## config.mk

```make
export PLATFORM = ihp-sg13g2
export DESIGN_NAME = quantize
export DESIGN_NICKNAME = d
export VERILOG_FILES = /design/src/rtl/quant_pkg.sv /design/src/rtl/quant_sat_round.sv /design/src/rtl/quantize.sv
export SDC_FILE = /design/constraint.sdc
export NUM_CORES = 1
export LEC_CHECK = 0
export BUFFER_PORTS_ARGS = -buffer_cell sg13g2_buf_1
export CAP_MARGIN = 15
export CORE_UTILIZATION = 40
export CTS_BUF_LIST = sg13g2_buf_4 sg13g2_buf_8
export DETAILED_ROUTE_END_ITERATION = 8
export GPL_TIMING_DRIVEN = 0
export PLACE_DENSITY = 0.54
export SLEW_MARGIN = 20
export SYNTH_ARGS = -nofsm -noshare
export SYNTH_HDL_FRONTEND = slang
export SYNTH_HIERARCHICAL = 1
export SYNTH_SLANG_ARGS = --single-unit
```

## constraint.sdc

```tcl
create_clock -name clk_i -period 5.1 [get_ports clk_i]
set_input_delay 0.51 -clock clk_i [delete_from_list [all_inputs] [get_ports clk_i]]
set_output_delay 0.51 -clock clk_i [all_outputs]
set_load 0.005 [all_outputs]
```

## src/rtl/quant_pkg.sv

```systemverilog
// Shared quantization constants and types; dequantize takes its scale from here too.
package quant_pkg;

   localparam int unsigned DEQ_SCALE = 2408;
   localparam int unsigned SHIFT     = 24;
   localparam int unsigned INV_SCALE = 6967;   // round(2^SHIFT / DEQ_SCALE)
   localparam int          QMAX      = 127;
   localparam int          QMIN      = -128;
   localparam int unsigned VEC_LEN   = 8;      // power of two, >= 2

   localparam int unsigned DATA_W    = 32;
   localparam int unsigned CODE_W    = 8;
   localparam int unsigned PROD_W    = 48;
   localparam longint unsigned ROUND_C = 64'd1 << (SHIFT - 1);

   typedef logic signed [CODE_W-1:0] int8_t;
   typedef logic signed [DATA_W-1:0] int32_t;

   // One quantized sample: code plus its clamp flag
   typedef struct packed {
      int8_t code;
      logic  sat;
   } quant_res_t;

endpackage

```

## src/rtl/quant_sat_round.sv

```systemverilog
// Combinational round/clamp: arithmetic shift of the biased product, saturate to int8.
module quant_sat_round
   import quant_pkg::*;
(
   input  logic signed [PROD_W-1:0] prod_i,
   output quant_res_t               res_c_o
);

   localparam logic signed [PROD_W-1:0] R_MAX = PROD_W'(QMAX);
   localparam logic signed [PROD_W-1:0] R_MIN = PROD_W'(QMIN);

   logic signed [PROD_W-1:0] r_c;

   // Bias was added upstream, so the shift completes round-half-up
   assign r_c = prod_i >>> SHIFT;

   // Clamp to the int8 range and flag any clamping
   always_comb begin
      res_c_o.code = r_c[CODE_W-1:0];
      res_c_o.sat  = 1'b0;
      if (r_c > R_MAX) begin
         res_c_o.code = CODE_W'(QMAX);
         res_c_o.sat  = 1'b1;
      end else if (r_c < R_MIN) begin
         res_c_o.code = CODE_W'(QMIN);
         res_c_o.sat  = 1'b1;
      end
   end

endmodule

```

## src/rtl/quantize.sv

```systemverilog
// Two-stage int32 -> int8 vector quantizer with per-vector done and saturation flags.
module quantize
   import quant_pkg::*;
(
   input  logic              clk_i,
   input  logic              rstn_i,
   input  logic [DATA_W-1:0] din_i,
   input  logic              valid_i,
   output logic [CODE_W-1:0] dout_o,
   output logic              valid_o,
   output logic              sat_o,
   output logic              done_o,
   output logic              vec_sat_o
);

   localparam int unsigned CNT_W = $clog2(VEC_LEN);
   localparam logic [CNT_W-1:0] CNT_LAST = CNT_W'(VEC_LEN - 1);
   localparam logic signed [PROD_W-1:0] SCALE_EXT = PROD_W'(INV_SCALE);
   localparam logic signed [PROD_W-1:0] ROUND_EXT = PROD_W'(ROUND_C);

   logic signed [PROD_W-1:0] prod_d, prod_q;
   logic                     v1_q;
   logic signed [PROD_W-1:0] din_ext_c;
   quant_res_t               res_c;

   logic [CODE_W-1:0] dout_d, dout_q;
   logic              valid_d, valid_q;
   logic              sat_d, sat_q;
   logic              done_d, done_q;
   logic              vec_sat_d, vec_sat_q;
   logic [CNT_W-1:0]  cnt_d, cnt_q;
   logic              sticky_d, sticky_q;

   // Stage 1: scale by the reciprocal and add the rounding bias
   always_comb begin
      din_ext_c = PROD_W'($signed(din_i));
      prod_d    = din_ext_c * SCALE_EXT + ROUND_EXT;
   end

   quant_sat_round u_sat_round (
      .prod_i  (prod_q),
      .res_c_o (res_c)
   );

   // Stage 2 next-state: capture result, count elements, track vector saturation
   always_comb begin
      dout_d    = dout_q;
      sat_d     = sat_q;
      valid_d   = v1_q;
      done_d    = 1'b0;
      vec_sat_d = 1'b0;
      cnt_d     = cnt_q;
      sticky_d  = sticky_q;
      if (v1_q) begin
         dout_d = res_c.code;
         sat_d  = res_c.sat;
         if (cnt_q == CNT_LAST) begin
            done_d    = 1'b1;
            vec_sat_d = sticky_q | res_c.sat;
            cnt_d     = '0;
            sticky_d  = 1'b0;
         end else begin
            cnt_d    = cnt_q + CNT_W'(1);
            sticky_d = sticky_q | res_c.sat;
         end
      end
   end

   // Pipeline, counter and flag registers
   always_ff @(posedge clk_i or negedge rstn_i) begin
      if (!rstn_i) begin
         prod_q    <= '0;
         v1_q      <= 1'b0;
         dout_q    <= '0;
         valid_q   <= 1'b0;
         sat_q     <= 1'b0;
         done_q    <= 1'b0;
         vec_sat_q <= 1'b0;
         cnt_q     <= '0;
         sticky_q  <= 1'b0;
      end else begin
         prod_q    <= prod_d;
         v1_q      <= valid_i;
         dout_q    <= dout_d;
         valid_q   <= valid_d;
         sat_q     <= sat_d;
         done_q    <= done_d;
         vec_sat_q <= vec_sat_d;
         cnt_q     <= cnt_d;
         sticky_q  <= sticky_d;
      end
   end

   assign dout_o    = dout_q;
   assign valid_o   = valid_q;
   assign sat_o     = sat_q;
   assign done_o    = done_q;
   assign vec_sat_o = vec_sat_q;

endmodule

```

## ihp-sg13g2_excerpts/config.mk

```make
# From ihp-sg13g2/config.mk (excerpt)
# A value set with ?= is a default, which the design's own settings replace.
export DONT_USE_CELLS += \
sg13g2_lgcp_1 \
sg13g2_sighold \
sg13g2_slgcp_1 \
sg13g2_dfrbp_2
export IO_PLACER_V ?= Metal2
export IO_PLACER_H ?= Metal3
export MIN_ROUTING_LAYER    ?= Metal2
export MAX_ROUTING_LAYER    ?= Metal5
```

## ihp-sg13g2_excerpts/tech.lef

```lef
# From ihp-sg13g2/lef/sg13g2_tech.lef (excerpt)
LAYER Metal2
  TYPE ROUTING ;
  DIRECTION VERTICAL ;
  PITCH 0.48 ;
  WIDTH 0.20 ;
END Metal2
LAYER Metal3
  TYPE ROUTING ;
  DIRECTION HORIZONTAL ;
  PITCH 0.42 ;
  WIDTH 0.20 ;
END Metal3
LAYER Metal4
  TYPE ROUTING ;
  DIRECTION VERTICAL ;
  PITCH 0.48 ;
  WIDTH 0.20 ;
END Metal4
LAYER Metal5
  TYPE ROUTING ;
  DIRECTION HORIZONTAL ;
  PITCH 0.42 ;
  WIDTH 0.20 ;
END Metal5
# From ihp-sg13g2/lef/sg13g2_stdcell.lef (excerpt)
SITE CoreSite
  CLASS CORE ;
  SIZE 0.48 BY 3.78 ;
END CoreSite
```

## ihp-sg13g2_excerpts/setRC.tcl

```tcl
# From ihp-sg13g2/setRC.tcl (excerpt)
# Resistance in kohm and capacitance in pF, per um of wire. Final timing uses extracted values instead.
set_layer_rc -layer Metal2 -resistance 2.53519E-03 -capacitance 1.69121E-04
set_layer_rc -layer Metal3 -resistance 1.54329E-03 -capacitance 1.82832E-04
set_layer_rc -layer Metal4 -resistance 6.31424E-04 -capacitance 1.66454E-04
set_layer_rc -layer Metal5 -resistance 6.84051E-04 -capacitance 8.57431E-05
set_wire_rc -signal -resistance 2.07259E-03 -capacitance 1.73072E-04
set_wire_rc -clock -resistance 2.48603E-03 -capacitance 1.44812E-04
```

## ihp-sg13g2_excerpts/cells.lib

```liberty
/* Excerpt of the cell library that the flow read, with its values unchanged. Cells: for some kinds
   of gate, the type with the most total area after synthesis of run 1. It also covers part of the
   worst setup path after synthesis of run 1. Some of that path's arcs have their delay table, with
   only the index points near the path's slews and loads. Of an arc's conditions, only those that
   set its delay on the path are kept. The other tables are samples, cut to their first index
   points. Other cells, attributes and tables are omitted. */
/* ihp-sg13g2/lib/sg13g2_stdcell_typ_1p20V_25C.lib */
library (sg13g2_stdcell_typ_1p20V_25C) {
  delay_model : table_lookup;
  capacitive_load_unit (1,pf);
  leakage_power_unit : "1pW";
  time_unit : "1ns";
  voltage_unit : "1V";
  input_threshold_pct_fall : 50;
  input_threshold_pct_rise : 50;
  nom_temperature : 25;
  nom_voltage : 1.2;
  output_threshold_pct_fall : 50;
  output_threshold_pct_rise : 50;
  slew_lower_threshold_pct_fall : 20;
  slew_lower_threshold_pct_rise : 20;
  slew_upper_threshold_pct_fall : 80;
  slew_upper_threshold_pct_rise : 80;
  operating_conditions (sg13g2_stdcell_typ_1p20V_25C) {
    process : 1;
    temperature : 25;
    voltage : 1.2;
  }
  power_lut_template (POWER_7x7ds1) {
    variable_1 : input_transition_time;
    variable_2 : total_output_net_capacitance;
  }
  lu_table_template (TIMING_DELAY_7x7ds1) {
    variable_1 : input_net_transition;
    variable_2 : total_output_net_capacitance;
  }
  power_lut_template (passive_POWER_7x1ds1) {
    variable_1 : input_transition_time;
  }
  cell (sg13g2_a221oi_1) {
    area : 14.5152;
    pin (Y) {
      direction : "output";
      function : "!((A1*A2)+(B1*B2)+C1)";
      timing () {
        related_pin : "A1";
        timing_sense : negative_unate;
        timing_type : combinational;
        when : "(A2 * B1 * !B2 * !C1)";
        cell_rise (TIMING_DELAY_7x7ds1) {
          index_1 ("0.0186, 0.0966");
          index_2 ("0.001, 0.0234, 0.039");
          values ( \
            "0.10679, 0.30735, 0.444921", \
            "0.135137, 0.3378, 0.475713" \
          );
        }
      }
    }
    pin (A1) {
      direction : "input";
      capacitance : 0.00296655;
    }
    pin (A2) {
      direction : "input";
      capacitance : 0.00300247;
    }
    pin (B1) {
      direction : "input";
      capacitance : 0.00292453;
    }
    pin (B2) {
      direction : "input";
      capacitance : 0.00302059;
    }
    pin (C1) {
      direction : "input";
      capacitance : 0.0028559;
    }
  }
  cell (sg13g2_and4_1) {
    area : 14.5152;
    pin (X) {
      direction : "output";
      function : "(A*B*C*D)";
      timing () {
        related_pin : "D";
        timing_sense : positive_unate;
        timing_type : combinational;
        cell_rise (TIMING_DELAY_7x7ds1) {
          index_1 ("0.0186, 0.0966");
          index_2 ("0.001, 0.0234");
          values ( \
            "0.139669, 0.222515", \
            "0.167619, 0.250848" \
          );
        }
      }
    }
    pin (A) {
      direction : "input";
      capacitance : 0.00236977;
    }
    pin (B) {
      direction : "input";
      capacitance : 0.00249579;
    }
    pin (C) {
      direction : "input";
      capacitance : 0.00249119;
    }
    pin (D) {
      direction : "input";
      capacitance : 0.00249915;
    }
  }
  cell (sg13g2_buf_2) {
    area : 9.072;
    pin (X) {
      direction : "output";
      function : "A";
      timing () {
        related_pin : "A";
        timing_sense : positive_unate;
        timing_type : combinational;
        cell_rise (TIMING_DELAY_7x7ds1) {
          index_1 ("0.0186, 0.0966");
          index_2 ("0.001, 0.0468");
          values ( \
            "0.0560683, 0.126202", \
            "0.0935084, 0.164723" \
          );
        }
      }
    }
    pin (A) {
      direction : "input";
      capacitance : 0.00261926;
    }
  }
  cell (sg13g2_dfrbpq_1) {
    area : 48.9888;
    cell_leakage_power : 510.516;
    pin (Q) {
      direction : "output";
      function : "IQ";
    }
    pin (CLK) {
      direction : "input";
      capacitance : 0.00276968;
      internal_power () {
        rise_power (passive_POWER_7x1ds1) {
          index_1 ("0.0186, 0.0966, 0.174");
          values ( \
            "0.0110468, 0.0106605, 0.0106869" \
          );
        }
      }
    }
    pin (D) {
      direction : "input";
      capacitance : 0.00141962;
    }
    pin (RESET_B) {
      direction : "input";
      capacitance : 0.00508666;
    }
    ff (IQ,IQN) {
      clear : "RESET_B'";
      clocked_on : "CLK";
      next_state : "D";
    }
  }
  cell (sg13g2_nand2_1) {
    area : 7.2576;
    cell_leakage_power : 81.2456;
    pin (Y) {
      direction : "output";
      function : "!(A*B)";
    }
    pin (A) {
      direction : "input";
      capacitance : 0.00288593;
    }
    pin (B) {
      direction : "input";
      capacitance : 0.00297812;
    }
  }
  cell (sg13g2_nand3_1) {
    area : 9.072;
    pin (Y) {
      direction : "output";
      function : "!(A*B*C)";
      timing () {
        related_pin : "C";
        timing_sense : negative_unate;
        timing_type : combinational;
        cell_rise (TIMING_DELAY_7x7ds1) {
          index_1 ("0.0186, 0.0966, 0.174");
          index_2 ("0.001, 0.0234");
          values ( \
            "0.0313866, 0.0958941", \
            "0.0617536, 0.139592", \
            "0.0792797, 0.175198" \
          );
        }
      }
    }
    pin (A) {
      direction : "input";
      capacitance : 0.00287977;
    }
    pin (B) {
      direction : "input";
      capacitance : 0.00300949;
    }
    pin (C) {
      direction : "input";
      capacitance : 0.00297917;
    }
  }
  cell (sg13g2_o21ai_1) {
    area : 9.072;
    cell_leakage_power : 126.64;
    pin (Y) {
      direction : "output";
      function : "!((A1+A2)*B1)";
      timing () {
        related_pin : "A2";
        timing_sense : negative_unate;
        timing_type : combinational;
        cell_rise (TIMING_DELAY_7x7ds1) {
          index_1 ("0.0186, 0.0966, 0.174");
          index_2 ("0.001, 0.0234");
          values ( \
            "0.0584838, 0.216364", \
            "0.0878974, 0.251992", \
            "0.108542, 0.286795" \
          );
        }
      }
    }
    pin (A1) {
      direction : "input";
      capacitance : 0.00337155;
    }
    pin (A2) {
      direction : "input";
      capacitance : 0.0033406;
    }
    pin (B1) {
      direction : "input";
      capacitance : 0.00320963;
    }
  }
  cell (sg13g2_xnor2_1) {
    area : 14.5152;
    cell_leakage_power : 194.767;
    pin (Y) {
      direction : "output";
      function : "!(A^B)";
      timing () {
        related_pin : "B";
        timing_sense : positive_unate;
        timing_type : combinational;
        when : "A";
        cell_rise (TIMING_DELAY_7x7ds1) {
          index_1 ("0.0186, 0.0966, 0.174");
          index_2 ("0.001, 0.0234");
          values ( \
            "0.0680719, 0.134896", \
            "0.100331, 0.168662", \
            "0.121679, 0.190904" \
          );
        }
      }
      timing () {
        related_pin : "B";
        timing_sense : non_unate;
        timing_type : combinational;
        cell_rise (TIMING_DELAY_7x7ds1) {
          index_1 ("0.0186, 0.0966, 0.174");
          index_2 ("0.001, 0.0234");
          values ( \
            "0.04714, 0.18021", \
            "0.0754391, 0.216223", \
            "0.0931871, 0.250497" \
          );
        }
      }
      internal_power () {
        related_pin : "B";
        rise_power (POWER_7x7ds1) {
          index_1 ("0.0186, 0.0966");
          index_2 ("0.001, 0.0234");
          values ( \
            "0.00795466, 0.0079216", \
            "0.00761747, 0.00777512" \
          );
        }
      }
    }
    pin (A) {
      direction : "input";
      capacitance : 0.00562179;
    }
    pin (B) {
      direction : "input";
      capacitance : 0.00508831;
    }
  }
}
```

Cells and area after synthesis of run 1, for the excerpt's cell types:

Instances and area
* xnor2_1: number 422, area of all instances 6125.4 µm²
* dfrbpq_1: number 62, area of all instances 3037.3 µm²
* o21ai_1: number 317, area of all instances 2875.8 µm²
* nand2_1: number 334, area of all instances 2424.0 µm²
* a221oi_1: number 74, area of all instances 1074.1 µm²
* nand3_1: number 95, area of all instances 861.8 µm²
* buf_2: number 70, area of all instances 635.0 µm²
* and4_1: number 18, area of all instances 261.3 µm²
* other types (27): number 1752, area of all instances 17161.9 µm²
* all cells: number 3144, area of all instances 34456.7 µm²

Slew, load and delay along the worst setup path after synthesis of run 1:

Ideal clock, no wire load.

* path type: input to register
* input arrival: 0.5100 ns

Arcs
* buf_4: arc A->X, edges rise->rise, input transition 0.0000 ns, fanout 9, load 0.0384 pF, cell delay 0.0914 ns, output arrival 0.6014 ns
* xor2_1: arc A->X, edges rise->rise, input transition 0.0541 ns, fanout 5, load 0.0231 pF, cell delay 0.2204 ns, output arrival 0.8217 ns
* xnor2_1: arc A->Y, edges rise->rise, input transition 0.2169 ns, fanout 1, load 0.0051 pF, cell delay 0.1465 ns, output arrival 0.9682 ns
* xnor2_1: arc B->Y, edges rise->rise, input transition 0.0925 ns, fanout 3, load 0.0123 pF, cell delay 0.1446 ns, output arrival 1.1129 ns
* xnor2_1: arc A->Y, edges rise->rise, input transition 0.1372 ns, fanout 1, load 0.0052 pF, cell delay 0.1281 ns, output arrival 1.2410 ns
* xor2_1: arc B->X, edges rise->rise, input transition 0.0862 ns, fanout 6, load 0.0200 pF, cell delay 0.2129 ns, output arrival 1.4538 ns
* o21ai_1: arc A1->Y, edges rise->fall, input transition 0.1924 ns, fanout 3, load 0.0088 pF, cell delay 0.1344 ns, output arrival 1.5882 ns
* a221oi_1: arc A1->Y, edges fall->rise, input transition 0.0894 ns, fanout 1, load 0.0051 pF, cell delay 0.1697 ns, output arrival 1.7579 ns
* xnor2_1: arc B->Y, edges rise->rise, input transition 0.1336 ns, fanout 3, load 0.0117 pF, cell delay 0.1552 ns, output arrival 1.9130 ns
* xnor2_1: arc B->Y, edges rise->rise, input transition 0.1393 ns, fanout 1, load 0.0051 pF, cell delay 0.1247 ns, output arrival 2.0377 ns
* xnor2_1: arc B->Y, edges rise->rise, input transition 0.0908 ns, fanout 1, load 0.0023 pF, cell delay 0.1019 ns, output arrival 2.1396 ns
* buf_1: arc A->X, edges rise->rise, input transition 0.0614 ns, fanout 7, load 0.0261 pF, cell delay 0.1414 ns, output arrival 2.2810 ns
* (+2 left out)
* o21ai_1: arc B1->Y, edges fall->rise, input transition 0.0286 ns, fanout 1, load 0.0023 pF, cell delay 0.0339 ns, output arrival 2.5944 ns
* buf_1: arc A->X, edges rise->rise, input transition 0.0634 ns, fanout 4, load 0.0114 pF, cell delay 0.0995 ns, output arrival 2.6939 ns
* and4_1: arc D->X, edges rise->rise, input transition 0.0573 ns, fanout 1, load 0.0027 pF, cell delay 0.1597 ns, output arrival 2.8536 ns
* buf_2: arc A->X, edges rise->rise, input transition 0.0396 ns, fanout 5, load 0.0145 pF, cell delay 0.0870 ns, output arrival 2.9406 ns
* and4_1: arc A->X, edges rise->rise, input transition 0.0420 ns, fanout 2, load 0.0058 pF, cell delay 0.1407 ns, output arrival 3.0813 ns
* a221oi_1: arc B1->Y, edges rise->fall, input transition 0.0503 ns, fanout 1, load 0.0032 pF, cell delay 0.0681 ns, output arrival 3.1494 ns
* o21ai_1: arc A2->Y, edges fall->rise, input transition 0.0826 ns, fanout 1, load 0.0031 pF, cell delay 0.0981 ns, output arrival 3.2474 ns
* nand4_1: arc D->Y, edges rise->fall, input transition 0.0766 ns, fanout 3, load 0.0086 pF, cell delay 0.1633 ns, output arrival 3.4107 ns
* nand2_1: arc A->Y, edges fall->rise, input transition 0.1318 ns, fanout 1, load 0.0031 pF, cell delay 0.0575 ns, output arrival 3.4682 ns
* nand3_1: arc C->Y, edges rise->fall, input transition 0.0450 ns, fanout 1, load 0.0029 pF, cell delay 0.0772 ns, output arrival 3.5455 ns
* nand3_1: arc C->Y, edges fall->rise, input transition 0.0704 ns, fanout 1, load 0.0056 pF, cell delay 0.0668 ns, output arrival 3.6123 ns
* xnor2_1: arc A->Y, edges rise->rise, input transition 0.0522 ns, fanout 1, load 0.0014 pF, cell delay 0.0875 ns, output arrival 3.6998 ns

* arrival: 3.6998 ns
* required time: 4.9744 ns
* slack: 1.2746 ns

==> impl_metrics.env, run 1 <==
export IMPL_fin_nets=3316
export IMPL_drtAntennaViolNets=0
export IMPL_syn_to_final_growth_pct=5.32
export IMPL_drive_gt1_share_pct=5.52
export IMPL_slew_limit_headroom_pct=82.0
export IMPL_cts_tree="built"
export IMPL_crit_type="primary input to flop"
export IMPL_p_int_w=0.00370
export IMPL_start_kind="primary input"
export IMPL_start_util_pct=40.4
export IMPL_via_per_inst=6.69
export IMPL_drv_fanout=0
export IMPL_drv_slew=0
export IMPL_die_w_um=321
export IMPL_synthesis_nets=3114
export IMPL_gr_total_overflow=0
export IMPL_clock_power_share_pct=2.5
export IMPL_cpPeakStageDelay_ns=0.26
export IMPL_crit_slowest_cell="buf_1"
export IMPL_gp_congestion=0.516
export IMPL_reg2reg_from="prod_q[46]$_DFF_PN0_"
export IMPL_cts_path_max_buffers=2
export IMPL_die_y_um=321
export IMPL_combPwrFrac_pct=88.5
export IMPL_root_buffer="buf_8"
export IMPL_crit_family="buffers and inverters"
export IMPL_post_place_ws_ns=-0.256
export IMPL_cp_required_ns=5.12
export IMPL_dpl_hpwl_um=82100
export IMPL_drtIter0Drc=1558
export IMPL_htreeDepth=3
export IMPL_vias=21957
export IMPL_drtPass1Iterations=5
export IMPL_num_rows=75
export IMPL_critPathBufInv=12
export IMPL_placed_area_um2=33900
export IMPL_synth_area_um2=32800
export IMPL_max_cap_violations=0
export IMPL_grt_max_degree=9
export IMPL_max_freq_mhz=208
export IMPL_pwr_density_cell_nw_per_um2=234
export IMPL_fin_area_um2=34500
export IMPL_hold_path_class="flop to flop"
export IMPL_fin_crit_ns=4.82
export IMPL_netSwitchingPower_w=0.00438
export IMPL_core_area_um2=81100
export IMPL_p_leak_nw=3010
export IMPL_num_antenna_cells=0
export IMPL_ios=47
export IMPL_gr_usage_all_layers_pct=11.8
export IMPL_tap_cells=0
export IMPL_finalHoldViolCount=0
export IMPL_synthCells=3079
export IMPL_min_period_over_period_pct=94.5
export IMPL_seqPwrFrac_pct=9.0
export IMPL_crit_fanout=8
export IMPL_setup_viol=0
export IMPL_tightest_slew_ns=0.452
export IMPL_hold_start="v1_q$_DFF_PN0_"
export IMPL_startpoint="din_i[18]"
export IMPL_routed_wl_um=96600
export IMPL_grt_pass1_wl_um=143000
export IMPL_post_drt_wl_per_cell_um=29.4
export IMPL_dp_cells=3235
export IMPL_status="finished clean"
export IMPL_max_vdd_ir_drop_mv=6.93
export IMPL_fin_cells=3281
export IMPL_avgSynthCellArea_um2=10.7
export IMPL_worst_slack_ns=0.282
export IMPL_ys_warn_count=4
export IMPL_clkTransAtPathRegs_ns=0.03
export IMPL_end_kind="flop"
export IMPL_fin_util_pct=42.6
export IMPL_grt_pass1_vias=20573
export IMPL_fin_worst_skew_ns=0.00200
export IMPL_fp_dieArea_um2=103000
export IMPL_numCtsBuffers=9
export IMPL_drc=0
export IMPL_cp_common_cell="buf_1"
export IMPL_port_buffers=19
export IMPL_clock_sinks=38
export IMPL_worstSkewPairLatency_ns=0.17
export IMPL_antenna_found_initial=0
export IMPL_switching_share_pct=54.2
export IMPL_finalPower_w=0.00809
export IMPL_worstPathArrival_ns=4.84
## registers in the layout, summed over array words and instances (netlist names)
name and flops:
prod_q 21, dout_o 8, cnt_q 3, done_o 1
sat_o 1, sticky_q 1, v1_q 1, valid_o 1
vec_sat_o 1
## path summary, 6_finish.rpt
kind                                              to  slack, ns  cells after the start
worst min-delay path               valid_o$_DFF_PN0_       0.20                      0
worst max-delay path            prod_q[43]$_DFF_PN0_       0.28                     33
worst min register to register     valid_o$_DFF_PN0_       0.20                      0
max in group asynchronous       prod_q[46]$_DFF_PN0_       3.95                      4
min in group asynchronous       prod_q[36]$_DFF_PN0_       0.66                      2
worst max register to register   vec_sat_o$_DFF_PN0_       3.93                      7
## stage by stage
stage | TNS (ns) | hold WS (ns)
after detailed placement | -0.756 | 0.194
after floorplan | 0 | 0.191
after global routing | -0.00212 | 0.202
after CTS | 0 | 0.201
final | 0 | 0.202
after global placement | 0 | 0.195
## cell type report
type / count / area (µm²)
Fill cell: 5477 / 46600
Multi-Input combinational cell: 2599 / 27300
Buffer: 346 / 3170
Sequential cell: 38 / 1860
Timing Repair Buffer: 191 / 1450
Inverter: 96 / 524
Clock buffer: 9 / 212
Clock inverter: 2 / 10.9
## placed cells by master (no fill, tap or decap), drive strengths merged
master    n
buf     546
xnor2   408
nand2   330
o21ai   313
nor2    258
a21oi   240
xor2    119
inv      98
and2     96
nand3    94
nand2b   91
a21o     90
nor3     85
a221oi   74
or2      63
a22oi    60
nor2b    60
mux2     48
nand4    45
dfrbpq   38
nor4     29
nand3b   22
or3      22
and3     22
and4     18
or4      12
## worst register-to-register path, stage by stage (launching register included)
cell and delay [ns]:
dfrbpq_1 0.17, buf_1 0.15, nand4_1 0.17, nor4_2 0.17, nor2b_2 0.11, nand2b_1 0.14
o21ai_1 0.10, inv_1 0.04
## power groups by stage
stage	combinational, W	sequential (W)	clock (W)
after floorplan	0.00541	0.000721	0
after global placement	0.00685	0.000728	0
after detailed placement	0.00699	0.000728	0
after CTS	0.00703	0.000725	0.000208
after global routing	0.00792	0.000732	0.000222
final	0.00716	0.000724	0.000206
## routing by layer
| metal | track usage [%] | vias to the layer above | routed length, µm |
|---|---|---|---|
| Metal1 | - | 10794 | - |
| Metal2 | 28.7 | 10157 | 47100 |
| Metal3 | 18.9 | 984 | 42600 |
| Metal4 | 0.350 | 22 | 6700 |
| Metal5 | 0 | - | 186 |
## repair_timing
action	CTS	global route
setup buffers	2	33
pin swaps	1	18
hold endpoints to repair	0	0
resized for setup	2	27
setup endpoints to repair	1	16
hold buffers	0	0
(Power assumes the default switching activity.)
==> run 2, diff against run 1 <==
- CORE_UTILIZATION: 40 -> 30
- PLACE_DENSITY: 0.54 -> 0.43
==> impl_metrics.env, run 2 (same netlist as run 1, synthesis figures left out) <==
export IMPL_drv_slew=0
export IMPL_crit_fanout=8
export IMPL_slew_limit_headroom_pct=82.0
export IMPL_status="finished clean"
export IMPL_multi_input_area_um2=27300
export IMPL_fp_dieArea_um2=134000
export IMPL_grt_pass1_wl_um=152000
export IMPL_worstPathArrival_ns=4.80
export IMPL_finalHoldViolCount=0
export IMPL_fin_worst_skew_ns=0.00254
export IMPL_tightest_slew_ns=0.452
export IMPL_metal3_wirelength_um=48100
export IMPL_crit_type="primary input to flop"
export IMPL_max_vdd_ir_drop_mv=8.95
export IMPL_gp_congestion=0.475
export IMPL_start_kind="primary input"
export IMPL_grt_pass1_vias=21002
export IMPL_core_area_um2=109000
export IMPL_routed_wl_um=103000
export IMPL_dpl_hpwl_um=88800
export IMPL_die_w_um=366
export IMPL_cts_path_max_buffers=2
export IMPL_p_leak_nw=4690
export IMPL_htreeDepth=3
export IMPL_drv_fanout=0
export IMPL_start_util_pct=30.2
export IMPL_seqPwrFrac_pct=8.8
export IMPL_fin_crit_ns=4.79
export IMPL_port_buffers=19
export IMPL_drive_gt1_share_pct=5.55
export IMPL_drtIter0Drc=1283
export IMPL_top_layer_used="Metal5"
export IMPL_clock_sinks=38
export IMPL_num_antenna_cells=0
export IMPL_vias=21706
export IMPL_register_area_um2=1860
export IMPL_dr_wl_metal4_um=4970
export IMPL_root_buffer="buf_8"
export IMPL_final_common_cell="xnor2_1"
export IMPL_fin_util_pct=31.8
export IMPL_grt_max_degree=9
export IMPL_fin_nets=3314
export IMPL_p_int_w=0.00376
export IMPL_crit_slowest_cell="buf_1"
export IMPL_whs_ns=0.209
export IMPL_max_freq_mhz=209
export IMPL_netSwitchingPower_w=0.00448
export IMPL_most_common_layout_cells="xnor2_1, buf_1, nand2_1"
export IMPL_cp_common_cell="buf_1"
export IMPL_wl_metal2_um=50200
export IMPL_fillers=7775
export IMPL_hold_path_class="flop to flop"
export IMPL_combPwrFrac_pct=88.7
export IMPL_min_period_over_period_pct=93.8
export IMPL_via_per_inst=6.62
export IMPL_switching_share_pct=54.3
export IMPL_ios=47
export IMPL_largest_reg_flops=21
export IMPL_pwr_density_cell_nw_per_um2=239
export IMPL_top_register="prod_q"
export IMPL_drtPass1Iterations=5
export IMPL_gr_usage_all_layers_pct=9.73
export IMPL_clock_power_share_pct=2.5
export IMPL_cpPeakStageDelay_ns=0.24
export IMPL_setup_viol=0
export IMPL_drc=0
export IMPL_max_cap_violations=0
export IMPL_numCtsBuffers=9
export IMPL_drtAntennaViolNets=0
export IMPL_gr_total_overflow=0
export IMPL_clkTransAtPathRegs_ns=0.03
export IMPL_post_drt_wl_per_cell_um=31.5
export IMPL_die_y_um=366
export IMPL_syn_to_final_growth_pct=5.38
export IMPL_worstSkewPairLatency_ns=0.17
export IMPL_tap_cells=0
export IMPL_antenna_found_initial=0
export IMPL_end_kind="flop"
export IMPL_cts_tree="built"
export IMPL_cp_required_ns=5.11
export IMPL_num_rows=87
## run 2: cell types whose count changed in the layout (fill, tap and decap cells not counted), sizes merged
cell	before	now
buf	546	544
## run 2: power by group through the flow
stage	Sequential, W	Clock (W)	Combinational, W
2_1_floorplan	0.000721	0	0.00541
3_3_place_gp	0.000729	0	0.00700
3_5_place_dp	0.000728	0	0.00713
4_1_cts	0.000725	0.000211	0.00719
5_1_grt	0.000733	0.000222	0.00813
6_report	0.000725	0.000210	0.00731
## run 2: final timing paths
path / cells after the start / to / slack [ns] / from
worst min-delay path: 0 / valid_o$_DFF_PN0_ / 0.21 / v1_q$_DFF_PN0_
worst min register to register: 0 / valid_o$_DFF_PN0_ / 0.21 / v1_q$_DFF_PN0_
min in group asynchronous: 3 / prod_q[34]$_DFF_PN0_ / 0.80 / rstn_i
worst max-delay path: 32 / prod_q[43]$_DFF_PN0_ / 0.31 / din_i[16]
max in group asynchronous: 4 / dout_o[7]$_DFFE_PN0P_ / 3.87 / rstn_i
worst max register to register: 7 / vec_sat_o$_DFF_PN0_ / 3.90 / prod_q[46]$_DFF_PN0_
## run 2: per-stage QoR
step	instance area [µm²]	setup WS [ns]	setup TNS (ns)	power [W]	instances
floorplan	32800	1.27	0	0.00613	3079
detailed placement	33900	-0.432	-1.90	0.00786	3236
global route	34600	-0.000430	-0.000430	0.00908	3279
finish	34600	0.314	0	0.00824	3279
global placement	32900	0.269	0	0.00773	3098
CTS	34300	0.0125	0	0.00812	3252
## run 2: layout make-up
type,instances,share of cell area [%]
multi-input combinational,2599,79.0
timing repair buffer,189,4.28
clock buffer,9,0.614
buffer,346,9.17
clock inverter,2,0.0315
inverter,96,1.52
sequential,38,5.39
## run 2: timing repair
item,in CTS,in global routing
setup buffers,5,27
gates cloned,0,0
resized for setup,8,21
hold buffers,0,0
pin swaps,5,15
endpoints found under the setup margin,4,10
## run 2: worst max-delay path, delay by kind of cell
| kind | cells | cell delay, ns |
|---|---|---|
| XOR/XNOR | 6 | 0.83 |
| AND/OR/NAND/NOR | 6 | 0.60 |
| multiplexers | 1 | 0.20 |
| buffers and inverters | 13 | 1.86 |
| AO/OA/AOI/OAI | 6 | 0.78 |
## run 2: layer usage
layer | GRT usage, % | up-vias
Metal1 | - | 10787
Metal5 | 0 | -
Metal3 | 16.6 | 762
Metal2 | 22.6 | 10145
Metal4 | 0.236 | 12
==> run 3, diff against run 2 <==
- clock period: 5.1 -> 5.8 ns (I/O delays scaled with it)
==> impl_metrics.env, run 3 (same netlist as run 1, synthesis figures left out) <==
export IMPL_status="finished clean"
export IMPL_min_period_over_period_pct=92.6
export IMPL_fin_worst_skew_ns=0.00254
export IMPL_start_util_pct=30.2
export IMPL_slew_limit_headroom_pct=82.5
export IMPL_drtIter0Drc=1308
export IMPL_top_register="prod_q"
export IMPL_drv_fanout=0
export IMPL_gr_total_overflow=0
export IMPL_final_common_cell="xnor2_1"
export IMPL_reg2reg_slack_ns=4.60
export IMPL_start_kind="primary input"
export IMPL_hold_start="v1_q$_DFF_PN0_"
export IMPL_syn_to_final_growth_pct=4.17
export IMPL_fin_nets=3282
export IMPL_r2r_cells=7
export IMPL_die_w_um=366
export IMPL_fin_cells=3247
export IMPL_post_place_ws_ns=0.198
export IMPL_fp_dieArea_um2=134000
export IMPL_max_cap_violations=0
export IMPL_most_common_layout_cells="xnor2_1, buf_1, nand2_1"
export IMPL_fin_crit_ns=5.37
export IMPL_cts_setup_buffers=0
export IMPL_finalPower_w=0.00709
export IMPL_max_vdd_ir_drop_mv=7.86
export IMPL_worst_slack_ns=0.427
export IMPL_numCtsBuffers=9
export IMPL_min_path_cells=0
export IMPL_dp_cells=3236
export IMPL_tap_cells=0
export IMPL_drc=0
export IMPL_core_area_um2=109000
export IMPL_cpPeakStageDelay_ns=0.35
export IMPL_critPathBufInv=9
export IMPL_cts_path_max_buffers=2
export IMPL_hold_end="valid_o$_DFF_PN0_"
export IMPL_cts_resized=0
export IMPL_via_per_inst=6.63
export IMPL_vias=21539
export IMPL_grt_busiest_layer="Metal2"
export IMPL_finalSetupTns_ns=0
export IMPL_pwr_density_cell_nw_per_um2=207
export IMPL_antenna_found_initial=0
export IMPL_drtPass1Iterations=5
export IMPL_port_buffers=19
export IMPL_post_drt_wl_per_cell_um=31.7
export IMPL_htreeDepth=3
export IMPL_hold_path_class="flop to flop"
export IMPL_grt_pass1_vias=20955
export IMPL_clkTransAtPathRegs_ns=0.03
export IMPL_hold_buffers=0
export IMPL_reg2reg_from="prod_q[46]$_DFF_PN0_"
export IMPL_grtUsagemetal2_pct=22.6
export IMPL_placed_area_um2=33900
export IMPL_grt_use_metal3_pct=16.6
export IMPL_drtAntennaViolNets=0
export IMPL_grt_pass1_wl_um=152000
export IMPL_drv_slew=0
export IMPL_crit_family="compound AO/OA/AOI/OAI gates"
export IMPL_cts_tree="built"
export IMPL_gp_congestion=0.475
export IMPL_rsz0062_at_grt="false"
export IMPL_die_y_um=366
export IMPL_p_leak_nw=4710
export IMPL_crit_fanout=8
export IMPL_timing_rr_end="vec_sat_o$_DFF_PN0_"
export IMPL_largest_reg_flops=21
export IMPL_fillers=7775
export IMPL_clock_sinks=38
export IMPL_drive_gt1_share_pct=4.25
export IMPL_gr_usage_all_layers_pct=9.73
export IMPL_crit_type="primary input to flop"
export IMPL_fin_area_um2=34200
export IMPL_crit_slowest_cell="nor4_2"
export IMPL_grt_max_degree=9
export IMPL_finalHoldViolCount=0
export IMPL_num_rows=87
export IMPL_root_buffer="buf_8"
export IMPL_setup_viol=0
export IMPL_routed_wl_um=103000
export IMPL_worstPathArrival_ns=5.40
export IMPL_dpl_hpwl_um=88800
export IMPL_end_kind="flop"
export IMPL_ios=47
export IMPL_use_metal4_pct=0.236
export IMPL_cp_required_ns=5.83
export IMPL_cp_common_cell="buf_1"
export IMPL_tightest_slew_ns=0.438
export IMPL_worstSkewPairLatency_ns=0.17
export IMPL_num_antenna_cells=0
export IMPL_max_freq_mhz=186
[run 3: routing by layer]
| layer | vias up | wire [µm] |
|---|---|---|
| Metal1 | 10724 | - |
| Metal4 | 4 | 4570 |
| Metal2 | 10133 | 50300 |
| Metal5 | - | 48 |
| Metal3 | 678 | 48000 |
[run 3: power by group]
part / switching, W / internal [W] / total (W)
combinational: 0.00381 / 0.00246 / 0.00627
sequential: 0.0000286 / 0.000609 / 0.000637
clock: 0.0000659 / 0.000115 / 0.000185
total: 0.00390 / 0.00318 / 0.00709
[run 3: final cells by class]
cell class	count	area, µm²	area share [%]
Buffer	346	3170	9.28
Clock buffer	9	212	0.621
Clock inverter	2	10.9	0.0319
Inverter	96	524	1.53
Multi-Input combinational cell	2599	27300	79.8
Sequential cell	38	1860	5.45
Timing Repair Buffer	157	1140	3.33
[run 3: worst max-delay path by stage]
| stage | from | cells after the start | endpoint | slack, ns |
|---|---|---|---|---|
| finish | din_i[1] | 29 | prod_q[38]$_DFF_PN0_ | 0.43 |
| detailed placement | din_i[6] | 31 | prod_q[43]$_DFF_PN0_ | 0.20 |
| global placement | din_i[18] | 26 | prod_q[43]$_DFF_PN0_ | 0.90 |
| floorplan | din_i[18] | 26 | prod_q[43]$_DFF_PN0_ | 1.90 |
| CTS | din_i[6] | 31 | prod_q[43]$_DFF_PN0_ | 0.39 |
| global route | din_i[1] | 29 | prod_q[38]$_DFF_PN0_ | 0.02 |
[run 3: metrics by stage]
stage | hold WS (ns) | utilization [%]
after floorplan | 0.191 | -
after CTS | 0.212 | 31.5
after global routing | 0.217 | 31.5
final | 0.209 | 31.5
after detailed placement | 0.197 | 31.3
after global placement | 0.205 | 30.3
